==> config.mk <==
export PLATFORM = asap7
export DESIGN_NAME = pc_return_stack
export DESIGN_NICKNAME = d
export VERILOG_FILES = /design/src/rtl/pc_return_stack.sv
export SDC_FILE = /design/constraint.sdc
export NUM_CORES = 1
export LEC_CHECK = 0
export BUFFER_PORTS_ARGS = -buffer_cell BUFx2_ASAP7_75t_R
export CORE_ASPECT_RATIO = 1.75
export CORE_UTILIZATION = 50
export CORNER = TC
export DETAILED_ROUTE_END_ITERATION = 8
export GPL_TIMING_DRIVEN = 0
export HOLD_SLACK_MARGIN = 5.0
export PLACE_DENSITY = 0.69
export SETUP_SLACK_MARGIN = 50.0
export SLEW_MARGIN = 10
export SYNTH_ARGS = -nofsm -noshare
export SYNTH_HDL_FRONTEND = slang
export SYNTH_SLANG_ARGS = --single-unit
export TNS_END_PERCENT = 5
==> constraint.sdc <==
# times in ps, capacitances in fF
create_clock -name clk -period 350 [get_ports clk]
set_clock_uncertainty 15 [all_clocks]
set_input_delay 70 -clock clk [delete_from_list [all_inputs] [get_ports clk]]
set_output_delay 70 -clock clk [all_outputs]
set_load 2 [all_outputs]
==> src/rtl/pc_return_stack.sv <==
// pc_return_stack: hardware return-address stack for the program counter load path.
// A push stores a return address. A pop presents the most recent address on d_out
// with a one-cycle load_out strobe that drives the counter's parallel-load input.
// Push and pop in the same cycle replace the top entry, which implements a tail call.
// Optional build macro: PC_STACK_CIRCULAR_EN. When it is defined, a push while full
// overwrites the oldest entry and does not set err.
module pc_return_stack #(
    parameter int unsigned WIDTH = 16,
    parameter int unsigned DEPTH = 8
) (
    input  logic                       clk,
    input  logic                       reset,
    input  logic                       push,
    input  logic                       pop,
    input  logic [WIDTH-1:0]           d_in,
    output logic [WIDTH-1:0]           d_out,
    output logic                       load_out,
    output logic                       empty,
    output logic                       full,
    output logic [$clog2(DEPTH):0]     count,
    output logic                       err
);

    localparam int unsigned AW = $clog2(DEPTH);
    localparam int unsigned CW = AW + 1;

    // DEPTH is a power of two, so an AW-bit pointer wraps modulo DEPTH on its own.
    logic [WIDTH-1:0] mem [DEPTH];

    logic [AW-1:0]    sp_q, sp_d;
    logic [CW-1:0]    count_q, count_d;
    logic [WIDTH-1:0] d_out_q, d_out_d;
    logic             load_q, load_d;
    logic             err_q, err_d;

    logic             mem_we;
    logic [AW-1:0]    mem_waddr;
    logic [AW-1:0]    sp_m1;
    logic             is_empty;
    logic             is_full;

    assign sp_m1    = sp_q - AW'(1);
    assign is_empty = (count_q == '0);
    assign is_full  = (count_q == CW'(DEPTH));

    // Next-state decode for pointer, occupancy, output register and error flag.
    always_comb begin
        sp_d      = sp_q;
        count_d   = count_q;
        d_out_d   = d_out_q;
        load_d    = 1'b0;
        err_d     = err_q;
        mem_we    = 1'b0;
        mem_waddr = sp_q;

        unique case ({push, pop})
            2'b00: begin
                // Idle: state holds and the strobe drops.
            end
            2'b10: begin
                if (!is_full) begin
                    mem_we  = 1'b1;
                    sp_d    = sp_q + AW'(1);
                    count_d = count_q + CW'(1);
                end else begin
`ifdef PC_STACK_CIRCULAR_EN
                    // Overwrite the oldest entry; occupancy stays at DEPTH.
                    mem_we = 1'b1;
                    sp_d   = sp_q + AW'(1);
`else
                    err_d = 1'b1;
`endif
                end
            end
            2'b01: begin
                if (!is_empty) begin
                    d_out_d = mem[sp_m1];
                    sp_d    = sp_m1;
                    count_d = count_q - CW'(1);
                    load_d  = 1'b1;
                end else begin
                    err_d = 1'b1;
                end
            end
            2'b11: begin
                if (!is_empty) begin
                    // Tail-call replace: return the top and overwrite it in place.
                    d_out_d   = mem[sp_m1];
                    mem_we    = 1'b1;
                    mem_waddr = sp_m1;
                    load_d    = 1'b1;
                end else begin
                    // Empty stack: behaves as a plain push, which cannot overflow here.
                    mem_we  = 1'b1;
                    sp_d    = sp_q + AW'(1);
                    count_d = count_q + CW'(1);
                end
            end
            default: begin
            end
        endcase
    end

    // Control state, with asynchronous clear that also cancels an in-flight strobe.
    always_ff @(posedge clk or negedge reset) begin
        if (!reset) begin
            sp_q    <= '0;
            count_q <= '0;
            d_out_q <= '0;
            load_q  <= 1'b0;
            err_q   <= 1'b0;
        end else begin
            sp_q    <= sp_d;
            count_q <= count_d;
            d_out_q <= d_out_d;
            load_q  <= load_d;
            err_q   <= err_d;
        end
    end

    // Entry storage; contents are don't-care after reset, so no reset is applied.
    always_ff @(posedge clk) begin
        if (mem_we) begin
            mem[mem_waddr] <= d_in;
        end
    end

    assign d_out    = d_out_q;
    assign load_out = load_q;
    assign count    = count_q;
    assign empty    = is_empty;
    assign full     = is_full;
    assign err      = err_q;

endmodule

==> asap7_excerpts/config.mk <==
# Some lines of asap7/config.mk
# The design's config.mk overrides what is set with ?=.
export DONT_USE_CELLS          = *x1p*_ASAP7* *xp*_ASAP7*
export DONT_USE_CELLS          += SDF* ICG*
export IO_PLACER_H             ?= M4
export IO_PLACER_V             ?= M5
export PLACE_DENSITY ?= 0.60
export MIN_ROUTING_LAYER       ?= M2
export MIN_CLK_ROUTING_LAYER   ?= M4
export MAX_ROUTING_LAYER       ?= M7
==> asap7_excerpts/tech.lef <==
# Some lines of asap7/lef/asap7_tech_1x_201209.lef
LAYER M2
  TYPE ROUTING ;
  DIRECTION HORIZONTAL ;
  WIDTH 0.018 ;
  PITCH 0.045 0.036 ;
END M2
LAYER M3
  TYPE ROUTING ;
  DIRECTION VERTICAL ;
  PITCH 0.036 ;
  WIDTH 0.018 ;
END M3
LAYER M4
  TYPE ROUTING ;
  DIRECTION HORIZONTAL ;
  PITCH 0.048 ;
  WIDTH 0.024 ;
END M4
LAYER M5
  TYPE ROUTING ;
  DIRECTION VERTICAL ;
  PITCH 0.048 ;
  WIDTH 0.024 ;
END M5
LAYER M6
  TYPE ROUTING ;
  DIRECTION HORIZONTAL ;
  PITCH 0.064 ;
  WIDTH 0.032 ;
END M6
LAYER M7
  TYPE ROUTING ;
  DIRECTION VERTICAL ;
  PITCH 0.064 ;
  WIDTH 0.032 ;
  TYPE ROUTING ;
  DIRECTION VERTICAL ;
END M7
# Some lines of asap7/lef/asap7sc7p5t_28_R_1x_220121a.lef
SITE asap7sc7p5t
  CLASS CORE ;
  SIZE 0.054 BY 0.270 ;
END asap7sc7p5t
==> asap7_excerpts/setRC.tcl <==
# Some lines of asap7/setRC.tcl
# Resistance in kohm and capacitance in fF, per um of wire. Final timing uses extracted values instead.
set_layer_rc -layer M2 -resistance 4.62311E-02 -capacitance 1.84542E-01
set_layer_rc -layer M3 -resistance 3.63251E-02 -capacitance 1.53955E-01
set_layer_rc -layer M4 -resistance 2.03083E-02 -capacitance 1.89434E-01
set_layer_rc -layer M5 -resistance 1.93005E-02 -capacitance 1.71593E-01
set_layer_rc -layer M6 -resistance 1.18619E-02 -capacitance 1.76146E-01
set_layer_rc -layer M7 -resistance 1.25311E-02 -capacitance 1.47030E-01
set_wire_rc -signal -resistance 3.23151E-02 -capacitance 1.73323E-01
set_wire_rc -clock -resistance 5.13971E-02 -capacitance 1.44549E-01
==> asap7_excerpts/cells.lib <==
/* Excerpt of the cell library that the flow read, with its values unchanged. Cells: for some kinds
   of gate, the type with the most total area after synthesis (run 1). It also covers part of the
   worst setup path after synthesis (run 1). Some of that path's arcs have their delay table, with
   only the index points near the path's slews and loads. Further tables are examples, with their
   first few index points only. All files have the units and conditions of the first. Everything
   else is left out. */
/* asap7/lib/NLDM/asap7sc7p5t_AO_RVT_TT_nldm_211120.lib.gz */
library (asap7sc7p5t_AO_RVT_TT_nldm_211120) {
  delay_model : table_lookup;
  capacitive_load_unit (1,ff);
  leakage_power_unit : "1pW";
  time_unit : "1ps";
  voltage_unit : "1V";
  input_threshold_pct_fall : 50;
  input_threshold_pct_rise : 50;
  nom_temperature : 25;
  nom_voltage : 0.7;
  output_threshold_pct_fall : 50;
  output_threshold_pct_rise : 50;
  slew_lower_threshold_pct_fall : 10;
  slew_lower_threshold_pct_rise : 10;
  slew_upper_threshold_pct_fall : 90;
  slew_upper_threshold_pct_rise : 90;
  operating_conditions (PVT_0P7V_25C) {
    process : 1;
    temperature : 25;
    voltage : 0.7;
  }
  lu_table_template (delay_template_7x7_x1) {
    variable_1 : input_net_transition;
    variable_2 : total_output_net_capacitance;
  }
  cell (AO21x2_ASAP7_75t_R) {
    area : 0.10206;
    pin (Y) {
      direction : output;
      function : "(A1 * A2) + (B)";
      max_capacitance : 92.16;
      timing () {
        related_pin : "A2";
        timing_sense : positive_unate;
        timing_type : combinational;
        cell_rise (delay_template_7x7_x1) {
          index_1 ("10, 20");
          index_2 ("1.44, 2.88");
          values ( \
            "21.8529, 25.5125", \
            "24.8748, 28.5894" \
          );
        }
      }
    }
    pin (A1) {
      direction : input;
      capacitance : 0.556339;
    }
    pin (A2) {
      direction : input;
      capacitance : 0.5718;
    }
    pin (B) {
      direction : input;
      capacitance : 0.572446;
    }
  }
}
/* asap7/lib/NLDM/asap7sc7p5t_INVBUF_RVT_TT_nldm_220122.lib.gz */
library (asap7sc7p5t_INVBUF_RVT_TT_nldm_211120) {
  lu_table_template (delay_template_7x7_x1) {
    variable_1 : input_net_transition;
    variable_2 : total_output_net_capacitance;
  }
  cell (BUFx2_ASAP7_75t_R) {
    area : 0.0729;
    pin (Y) {
      direction : output;
      function : "A";
      max_capacitance : 92.16;
      timing () {
        related_pin : "A";
        timing_sense : positive_unate;
        timing_type : combinational;
        cell_rise (delay_template_7x7_x1) {
          index_1 ("5, 10, 20");
          index_2 ("2.88, 5.76");
          values ( \
            "20.4947, 26.5415", \
            "22.2233, 28.3809", \
            "25.515, 31.5351" \
          );
        }
      }
    }
    pin (A) {
      direction : input;
      capacitance : 0.534279;
    }
  }
}
/* asap7/lib/NLDM/asap7sc7p5t_OA_RVT_TT_nldm_211120.lib.gz */
library (asap7sc7p5t_OA_RVT_TT_nldm_211120) {
  lu_table_template (delay_template_7x7_x1) {
    variable_1 : input_net_transition;
    variable_2 : total_output_net_capacitance;
  }
  cell (OA211x2_ASAP7_75t_R) {
    area : 0.11664;
    pin (Y) {
      direction : output;
      function : "(A1 * B * C) + (A2 * B * C)";
      max_capacitance : 92.16;
      timing () {
        related_pin : "A2";
        timing_sense : positive_unate;
        timing_type : combinational;
        cell_fall (delay_template_7x7_x1) {
          index_1 ("20, 40");
          index_2 ("1.44, 2.88");
          values ( \
            "35.7935, 39.7477", \
            "42.454, 46.3592" \
          );
        }
      }
    }
    pin (A1) {
      direction : input;
      capacitance : 0.488092;
    }
    pin (A2) {
      direction : input;
      capacitance : 0.516908;
    }
    pin (B) {
      direction : input;
      capacitance : 0.393812;
    }
    pin (C) {
      direction : input;
      capacitance : 0.404454;
    }
  }
  cell (OA21x2_ASAP7_75t_R) {
    area : 0.10206;
    leakage_power () {
      value : 177.822;
    }
    pin (Y) {
      direction : output;
      function : "(A1 * B) + (A2 * B)";
      max_capacitance : 92.16;
    }
    pin (A1) {
      direction : input;
      capacitance : 0.554684;
    }
    pin (A2) {
      direction : input;
      capacitance : 0.584891;
    }
    pin (B) {
      direction : input;
      capacitance : 0.572654;
    }
  }
}
/* asap7/lib/NLDM/asap7sc7p5t_SEQ_RVT_TT_nldm_220123.lib */
library (asap7sc7p5t_SEQ_RVT_TT_nldm_220123) {
  power_lut_template (passive_power_template_7x1) {
    variable_1 : input_transition_time;
  }
  cell (DFFHQNx1_ASAP7_75t_R) {
    area : 0.2916;
    leakage_power () {
      value : 229.737;
    }
    pin (QN) {
      direction : output;
      function : "IQN";
      max_capacitance : 46.08;
    }
    pin (CLK) {
      direction : input;
      capacitance : 0.474736;
      internal_power () {
        when : "(!D * !QN)";
        fall_power (passive_power_template_7x1) {
          index_1 ("5, 10");
          values ( \
            "0.573837, 0.570405" \
          );
        }
      }
    }
    pin (D) {
      direction : input;
      capacitance : 0.558822;
    }
    ff (IQN,IQNN) {
      clocked_on : "CLK";
      next_state : "!D";
    }
  }
}
/* asap7/lib/NLDM/asap7sc7p5t_SIMPLE_RVT_TT_nldm_211120.lib.gz */
library (asap7sc7p5t_SIMPLE_RVT_TT_nldm_211120) {
  lu_table_template (delay_template_7x7_x1) {
    variable_1 : input_net_transition;
    variable_2 : total_output_net_capacitance;
  }
  cell (AND3x1_ASAP7_75t_R) {
    area : 0.08748;
    leakage_power () {
      value : 100.76;
    }
    pin (Y) {
      direction : output;
      function : "(A * B * C)";
      max_capacitance : 46.08;
    }
    pin (A) {
      direction : input;
      capacitance : 0.589755;
    }
    pin (B) {
      direction : input;
      capacitance : 0.553015;
    }
    pin (C) {
      direction : input;
      capacitance : 0.55229;
    }
  }
  cell (NAND2x1_ASAP7_75t_R) {
    area : 0.08748;
    leakage_power () {
      value : 91.2355;
    }
    pin (Y) {
      direction : output;
      function : "(!A) + (!B)";
      max_capacitance : 46.08;
      timing () {
        related_pin : "B";
        timing_sense : negative_unate;
        timing_type : combinational;
        cell_fall (delay_template_7x7_x1) {
          index_1 ("20, 40");
          index_2 ("2.88, 5.76, 11.52");
          values ( \
            "17.7457, 25.9856, 42.3784", \
            "23.1671, 32.7547, 49.335" \
          );
        }
      }
    }
    pin (A) {
      direction : input;
      capacitance : 0.990183;
    }
    pin (B) {
      direction : input;
      capacitance : 0.990331;
    }
  }
}
# Yosys cells after proc, flatten, opt, wreduce, memory -nomap -nowiden
# Memory sizes are Yosys's and may differ from the RTL's. A register that Yosys moved wholly into a read port is not among the register bits.
# Cells that the tools add are included.
# classes
n_addsub	4
n_mul	0
div	0
n_lt_le_gt_ge	0
eq_ne	9
n_shift	0
mux	18
bitwise	1
n_reduce_logical	9
# op_table
cell	count
$mux W3	4
$mux W4	3
$pmux W4 S3	1
$ne A2 B2 Y1 const B	5
$pmux W3 S3	1
$mux W1	7
$reduce_and A3 Y1	2
$add A4 B1 Y4 const B	1
$eq A2 B2 Y1 const B	2
$eq A4 B4 Y1 const B	1
$logic_not A4 Y1	1
$pmux W1 S2	2
$reduce_and A4 Y1	1
$sub A4 B1 Y4 const B	1
$add A3 B1 Y3 const B	1
$reduce_bool A3 Y1	1
$sub A3 B1 Y3 const B	1
$eq A2 B1 Y1 const B	1
$reduce_and A2 Y1	1
$reduce_bool A2 Y1	1
$reduce_or A2 Y1	1
$logic_not A1 Y1	1
$not A1 Y1	1
# totals
reg_bits	9
latch_bits	0
ram_bits	128
mem_bits_ro	0
inputBits	20
out_inout_bits	24
n_memories	1
# memory_table
memory	words	word_bits	read_ports	rd_ports_with_merged_regs	write_ports	line_no	text
mem	8	16	1	1	1	28	logic [WIDTH-1:0] mem [DEPTH];

# Depth between registers and ports, before layout
# Gate-level depths: netlist (run 1).
# logic_depth
word_depth	5
mapped_depth	8
mapped_depth_nobuf	6

# Least setup slack after synthesis (run 1)
# Ideal clock, no wire load.
# synth_path
path_type	input to register
startpoint	input push
endpoint	memory mem[1][13]
setup_time_ps	17.0
arrival_ps	269.7
setup_slack_ps	48.3
cell_stages	7
path_cell_list	BUFx2 -> NAND2x1 -> OA211x2 -> AO21x2 -> NAND2x2 -> BUFx6f -> AO21x2
# synth_between
elab_chain_len	4
word_cells_on_any_way	6
cone_classes	2 x eq/ne; 4 x mux
# synth_rtl
element	line_no	text
start, declared	13	input logic push,
$eq A2 B2 Y1	56	unique case ({push, pop})
$pmux W1 S2	56	
$mux W1	123	if (mem_we) begin
$mux W1 (implied by the code)	124	mem[mem_waddr] <= d_in;
end, declared	28	
# Several ways; a longest one is shown, not always the timed one.

# Final worst setup path (run 1)
# layout_path
startpoint	register count_q[0], in the netlist count[0]
endpoint	memory mem[2][0]
# layout_between
elab_chain_len	5
word_cells_on_any_way	8
cone_classes	1 x eq/ne; 6 x mux; 1 x reduce/logical
# layout_rtl
element	line_no	text
start, declared	31	logic [CW-1:0] count_q, count_d;
start signal, assigned	114	count_q <= count_d;
$eq A4 B4 Y1	44	assign is_full = (count_q == CW'(DEPTH));
$mux W1	61	if (!is_full) begin
$pmux W1 S2	56	
$mux W1	123	
$mux W1 (implied by the code)	124	
# Several ways; a longest one is shown, not always the timed one.

# Cells and area after synthesis (run 1), for the excerpt's cell types
# synth_cell_usage
cell_type	count	area_um2
DFFHQNx1	128	37.325
OA21x2	89	9.083
NAND2x1	90	7.873
AND3x1	56	4.899
AO21x2	44	4.491
OA211x2	23	2.683
BUFx2	30	2.187
other types (26)	324	36.669
total	784	105.209

# Worst setup path after synthesis (run 1), arc by arc
# Ideal clock, no wire load.
# synth_path_start
path_type	input to register
port_arrival_ps	70.0
# synth_path_arcs
cell_type	pins	edges	in_slew_ps	output_load_fF	cell_delay_ps	out_arrival_ps
BUFx2	A to Y	rise to rise	0.0	5.18	23.5	93.5
NAND2x1	B to Y	rise to fall	26.4	4.60	24.7	118.2
OA211x2	A2 to Y	fall to fall	34.1	0.57	38.1	156.3
AO21x2	B to Y	fall to fall	12.7	8.19	40.8	197.1
NAND2x2	A to Y	fall to rise	33.2	4.63	27.0	224.1
BUFx6f	A to Y	rise to rise	31.6	5.72	25.0	249.1
AO21x2	A2 to Y	rise to rise	13.3	0.56	20.6	269.7
# synth_capture
arrival_ps	269.7
required_ps	318.0
setup_slack_ps	48.3

==> impl_metrics.tcl, run 1 <==
set metrics [dict create \
    path_depth 9 \
    max_freq_ghz 3.048 \
    r2r_cells 9 \
    grt_pass1_vias 7154 \
    r2r_start "count[0]" \
    fin_cells 1072 \
    crit_family "buffers and inverters" \
    final_core_util_pct 60.41 \
    endpoint_kind "flop" \
    die_w_um 12.97 \
    dpl.cell_count 989 \
    max_stage_delay_ps 63 \
    cts_tree "done" \
    worstSetupPathType "reg2reg" \
    cp-startpoint "count[0]" \
    syn_inst 784 \
    yosys_warnings 1 \
    drt_iter0_drc 204 \
    cp_data_arrival_time_ps 385 \
    synthDistinctLibCells 33 \
    fin_area_um2 124.5 \
    setup_violations 0 \
    synth.area.top_cells "DFFHQNx1, DFFASRHQNx1, OA21x2" \
    relSlewSlack_pct 65.74 \
    synth_top_cell_area_share_pct 35.48 \
    cts-htree-levels 4 \
    path_clk_slew_ps 16 \
    finalSetupTns_ps 0 \
    power_per_cell_area_mw_per_mm2 24710 \
    required_ps 407 \
    io_buffer_count 41 \
    clock-sinks 153 \
    p_leak_nw 106.3 \
    core_um2 206.2 \
    async_flop_share_pct 16.34 \
    initial_core_util_pct 51.03 \
    seq_area_frac_synth_pct 44.48 \
    crit_slowest_cell "DFFASRHQNx1" \
    final.period_utilization_pct 93.74 \
    wl_per_cell_um 2.478 \
    syn-cell-area_um2 105.2 \
    drc 0 \
    synth.most_common_cell "DFFHQNx1" \
    cp-start-kind "flop" \
    synth.largest_area_cell "DFFHQNx1" \
    worst_pin_slew_ps 109.6 \
    grt_usage_pct 11.92 \
    r2r_setup_slack_ps 22 \
    syn_avg_cell_area_um2 0.1342 \
    cts_buffer_depth 2 \
    num_io_pins 44 \
    routabilityCongestion 0.6197 \
    ys.flop_type "DFFHQNx1" \
    drive_gt1_share_pct 43.56 \
    grt_max_degree 26 \
    synthToLayoutAreaGrowth_pct 18.38 \
    avgViaCountPerCell 7.138 \
    diodes 0 \
    num_rows 70 \
    dp_hpwl_um 1916 \
    grt_pass1_wl_um 3986 \
    cts_buffers 17 \
    ys_ff_latch 153 \
    num_vias 7652 \
    drt_first_pass_iters 3 \
    synthTopCellsByCount "DFFHQNx1, NAND2x1, OA21x2" \
    grt-ovfl-total 0 \
    clock_latency_ps 87 \
    min_period_ps 328.1 \
    critPathCapture "mem[2][0]" \
    final-max-slew-violation-count 0 \
    worstPathCellList "BUFx6f -> AND4x1 -> BUFx6f -> BUFx6f -> OR4x1 -> AO21x2 -> BUFx2 -> NAND2x1 -> OA21x2" \
    die_h_um 21.19 \
    crit_top_cell "BUFx6f" \
    status "complete, no violations" \
    finalHoldViolCount 0 \
    cts-root-buf "BUFx4" \
    dieArea_um2 274.7 \
    max_cap_viol_count 0 \
    hp-class "in2reg" \
    ir_worst_vdd_v 0.01268 \
    r2r-end "mem[2][0]" \
    antenna_left 0 \
    holdWs_ps 9.262 \
    worst-path-buf-inv 4 \
    drt-total-wl_um 2656 \
    nNetsFinal 940 \
    grt_setup_unrepaired "yes" \
    critical_path.max_fanout 6 \
    dpl_cell_area_um2 113.4 \
]
## worst min-delay path by stage
stage,cells after the start,endpoint,slack [ps],startpoint
5_1_grt,2,mem[0][3],6,d_in[3]
4_1_cts,2,mem[4][11],5,d_in[11]
2_1_floorplan,0,count[0],34,reset
6_report,2,mem[0][3],9,d_in[3]
3_5_place_dp,1,d_out[15],42,d_out[15]
3_3_place_gp,1,d_out[3],42,d_out[3]
## per-stage QoR
step	power (mW)	worst slack, ps
6_report	3.077	21.91
3_3_place_gp	2.477	15.43
2_1_floorplan	2.255	49.07
4_1_cts	3.051	21.56
3_5_place_dp	2.496	15.71
5_1_grt	3.165	12.52
## where the power goes
group,leakage (nW),switching (mW),internal [mW],total [mW]
Clock,7.19,0.217,0.252,0.469
Sequential,33.5,0.151,0.952,1.10
Combinational,65.6,0.701,0.803,1.50
## cells by family after synthesis
logic type	Yosys count	share of synthesized area (%)
simple gates	229	19.30
buf+inv	135	8.107
fa+ha+maj	1	0.1940
flops	153	44.48
compound gates	258	26.80
other cells	1	0.04157
xor+xnor	7	1.067
## layout make-up
type | count | area [um2]
well taps | 140 | 4.082
inverters | 79 | 3.528
flip-flops and latches | 153 | 46.80
tie cells | 25 | 1.094
plain buffers | 56 | 6.094
clock buffers | 20 | 3.980
fillers | 1135 | 81.62
repair buffers | 92 | 7.363
clock inverters | 12 | 1.268
multi-input cells | 495 | 50.33
## sequential cells by signal, summed over array words and instances (netlist names)
signal	count
load_out	1
sp_q	3
mem	128
count	4
d_out	16
err	1
## cell usage in the layout, fill, tap and decap left out, types with 2 or more instances in the layout
cell type	n
AO32x1	10
BUFx2	83
INVx3	4
AND3x1	55
OR3x1	33
DFFASRHQNx1	25
TIEHIx1	25
OA211x2	23
DFFHQNx1	128
AOI211x1	5
BUFx3	36
AO211x2	2
BUFx6f	25
OR2x2	3
OAI22x1	11
OAI21x1	9
NAND2x1	86
AND2x4	2
AO21x2	46
OA222x2	6
AND2x2	34
AO21x1	45
AO22x1	9
BUFx4f	3
INVx5	3
INVx1	76
INVx4	5
NAND2x2	7
NOR2x1	5
OA22x2	3
BUFx10	19
OA21x2	89
INVx2	2
XNOR2x2	7
## per-layer routing
| layer | up-vias | wire (um) | GRT usage, % | share of wire (%) |
|---|---|---|---|---|
| M1 | 2913 | - | - | - |
| M2 | 4187 | 851 | 23.82 | 32 |
| M3 | 481 | 1392 | 25.13 | 52 |
| M4 | 71 | 249 | 3.309 | 9.4 |
| M5 | 0 | 163 | 5.772 | 6.1 |
| M6 | 0 | 0 | 0 | 0 |
| M7 | - | 0 | 0 | 0 |
## repair_timing
| action | in CTS | in global routing |
|---|---|---|
| gates resized for setup | 38 | 15 |
| pin swaps | 7 | 3 |
| endpoints found under the setup margin | 137 | 152 |
| cloned | 2 | 3 |
| setup buffers | 23 | 5 |
| hold buffers | 10 | 8 |
| hold endpoints to repair | 48 | 18 |
No activity file was read; power rests on OpenSTA's default activity.
==> run 2, diff against run 1 <==
--- a/config.mk
+++ b/config.mk
@@ -5,6 +5,7 @@
 export SDC_FILE = /design/constraint.sdc
 export NUM_CORES = 1
 export LEC_CHECK = 0
+export ABC_AREA = 1
 export BUFFER_PORTS_ARGS = -buffer_cell BUFx2_ASAP7_75t_R
 export CORE_ASPECT_RATIO = 1.75
 export CORE_UTILIZATION = 50
@@ -13,6 +14,7 @@
 export GPL_TIMING_DRIVEN = 0
 export HOLD_SLACK_MARGIN = 5.0
 export PLACE_DENSITY = 0.69
+export REMOVE_ABC_BUFFERS = 1
 export SETUP_SLACK_MARGIN = 50.0
 export SLEW_MARGIN = 10
 export SYNTH_ARGS = -nofsm -noshare
==> run 2 against run 1 <==
The run now ends with setup timing unresolved. Maximum frequency shrank 7.1%. Critical path depth grew 2. Sequential share of layout area is 9.7 points lower. Hold slack lost 4.2 ps. Register-to-register slack lost 25 ps. Die area rose by 26%. Count of clock-buffer cells in the layout up 11. Routed wire length up 29%. First-iteration DRC count shrank 28%. Worst setup slack lost 25 ps. Synthesized area grew 30%. Synthesized cell count up 32%. Critical endpoint is now mem[6][13].
==> impl_metrics.tcl, run 2 <==
set metrics [dict create \
    io_buffer_count 43 \
    final.period_utilization_pct 100.9 \
    endpoint_kind "flop" \
    dieArea_um2 346.7 \
    clock-sinks 153 \
    dp_hpwl_um 1686 \
    cts_buffer_depth 2 \
    syn_inst 1031 \
    ys.flop_type "DFFHQNx1" \
    initial_core_util_pct 50.83 \
    dpl_cell_area_um2 141.5 \
    required_ps 404 \
    setup_violations 1 \
    p_leak_nw 135.1 \
    worstSetupPathType "reg2reg" \
    drt-total-wl_um 3439 \
    cts-htree-levels 4 \
    synthDistinctLibCells 30 \
    max_freq_ghz 2.832 \
    place_ws_ps -275.5 \
    fin_area_um2 167.6 \
    grt_setup_unrepaired "yes" \
    worst_pin_slew_ps 151.9 \
    synth.largest_area_cell "DFFHQNx1" \
    core_um2 269.4 \
    grt_pass1_wl_um 4990 \
    largest_register_ffs 128 \
    synth.area.top_cells "DFFHQNx1, NAND3x1, OAI21x1" \
    syn-cell-area_um2 137.0 \
    p_switching_mw 1.810 \
    relSlewSlack_pct 52.52 \
    status "complete, but fails checks" \
    path_clk_slew_ps 13 \
    ir_worst_vdd_v 0.008418 \
    num_vias 9627 \
    seqPwrFrac_pct 25.9 \
    combPwrFrac_pct 59.6 \
    grt_pass1_vias 8796 \
    crit_family "simple AND/OR/NAND/NOR gates" \
    yosys_warnings 1 \
    crit_slowest_cell "DFFASRHQNx1" \
    setup_ws_ps -3.059 \
    synth_top_cell_area_share_pct 27.25 \
    power_per_cell_area_mw_per_mm2 25150 \
    synth.most_common_cell "NAND2x1" \
    diodes 0 \
    grt-ovfl-total 0 \
    synthTopCellsByCount "NAND2x1, OAI21x1, INVx1" \
    cts-root-buf "BUFx8" \
    finalHoldViolCount 0 \
    grt_usage_pct 11.91 \
    nNetsFinal 1198 \
    final_cell_mix "NAND2x1, OAI21x1, INVx1, DFFHQNx1, NAND3x1" \
    grt_max_degree 35 \
    max_stage_delay_ps 74 \
    cp-start-kind "flop" \
    worstPathCellList "AND2x2 -> AOI21x1 -> BUFx3 -> BUFx3 -> NAND2x2 -> NAND2x2 -> BUFx6f -> NOR2x2 -> BUFx12f -> NAND3x2 -> NAND2x1" \
    async_flop_share_pct 16.34 \
    largest_register "mem" \
    clkPwrFrac_pct 14.5 \
    avgViaCountPerCell 7.136 \
    antenna_left 0 \
    wl_per_cell_um 2.549 \
    syn_avg_cell_area_um2 0.1328 \
    r2r_cells 11 \
    final-max-slew-violation-count 0 \
    violations "setup timing" \
    die_w_um 14.51 \
    drive_gt1_share_pct 27.00 \
    cts_tree "done" \
    cts_buffers 17 \
    cp_data_arrival_time_ps 407 \
    switching_share_pct 42.94 \
    worst-path-buf-inv 4 \
    min_period_ps 353.1 \
    die_h_um 23.89 \
    seq_area_frac_synth_pct 34.17 \
    drt_iter0_drc 146 \
    clock_latency_ps 85 \
    num_rows 80 \
    final_common_cell "NAND2x1" \
    ys_ff_latch 153 \
    synthToLayoutAreaGrowth_pct 22.39 \
    p_int_mw 2.405 \
    total_power_mw 4.215 \
    num_io_pins 44 \
    drc 0 \
    hp-class "in2reg" \
    path_depth 11 \
    routabilityCongestion 0.5288 \
    drt_first_pass_iters 4 \
    holdPathStages 2 \
    critical_path.max_fanout 7 \
    max_cap_viol_count 0 \
]
run 2: cell types whose count changed in the layout (fill, tap and decap cells not counted), sizes merged, moves of 16 or more:
cell	previous run	this run
NAND3	1	128
INV	90	160
BUF	168	210
NOR2	5	27
AND3	56	13
OR3	33	0
OA211	23	4
AO21	91	12
OAI21	9	163
AO22	9	25
NAND2	93	196
AND2	36	2
OA21	89	34
run 2: routing by layer:
metal	GRT usage [%]	wire (um)	up-vias
M4	3.197	351	78
M2	23.53	1075	5396
M3	27.13	1904	580
M1	-	-	3573
M5	3.440	107	0
M6	0.09058	0	0
M7	0.1634	0	-
run 2: layout make-up:
| type | count | area (um2) |
|---|---|---|
| Multi-Input combinational cell | 639 | 77.93 |
| Tap cell | 160 | 4.666 |
| Sequential cell | 153 | 46.80 |
| Clock buffer | 31 | 6.809 |
| Timing Repair Buffer | 179 | 22.12 |
| Tie cell | 25 | 1.094 |
| Fill cell | 1275 | 101.8 |
| Inverter | 161 | 8.092 |
| Timing Repair inverter | 1 | 0.1166 |
run 2: worst register-to-register path: cells and delay by family, from the launching register on:
kind	cells	stage delay [ps]
simple gates	6	127
compound gates	1	20
buf+inv	4	102
flops	1	74
run 2: path summary, 6_finish.rpt:
check	endpoint	startpoint	slack [ps]
min in group asynchronous	count[2]	reset	7
max	mem[6][13]	count[3]	-3
min reg2reg	mem[2][12]	mem[2][12]	47
min	err	push	5
max reg2reg	mem[6][13]	count[3]	-3
max in group asynchronous	d_out[2]	reset	268
run 2: logic make-up after synthesis:
logic type	synth area share [%]
adder cells (fa/ha/maj)	0.1490
AND/OR/NAND/NOR	30.59
XOR/XNOR	0.9368
buffers and inverters	11.54
flip-flops	34.17
AO/OA/AOI/OAI	22.58
other	0.03194
run 2: repair_timing:
item / 4_1_cts / 5_1_grt
setup buffers: 82 / 25
endpoints found under the hold margin: 25 / 0
cloned: 12 / 3
pin swaps: 44 / 23
endpoints found under the setup margin: 153 / 155
gates resized for setup: 63 / 36
hold buffers: 1 / 0
run 2: power groups by stage:
stage / registers, mW / clock network [mW] / logic [mW]
6_report: 1.09 / 0.611 / 2.51
5_1_grt: 1.11 / 0.630 / 2.60
4_1_cts: 1.09 / 0.611 / 2.35
3_5_place_dp: 1.14 / 0 / 1.93
3_3_place_gp: 1.13 / 0 / 1.85
2_1_floorplan: 1.12 / 0 / 1.57
run 2: per-stage QoR:
stage / cells / hold WS [ps] / setup TNS, ps / util, %
2_1_floorplan: 969 / 33.84 / -87053 / -
3_3_place_gp: 1172 / 45.96 / -125978 / 50.91
3_5_place_dp: 1195 / 46.36 / -35896 / 52.53
4_1_cts: 1321 / 7.727 / 0 / 60.00
5_1_grt: 1349 / 2.476 / -37.89 / 62.21
6_report: 1349 / 5.034 / -3.059 / 62.21
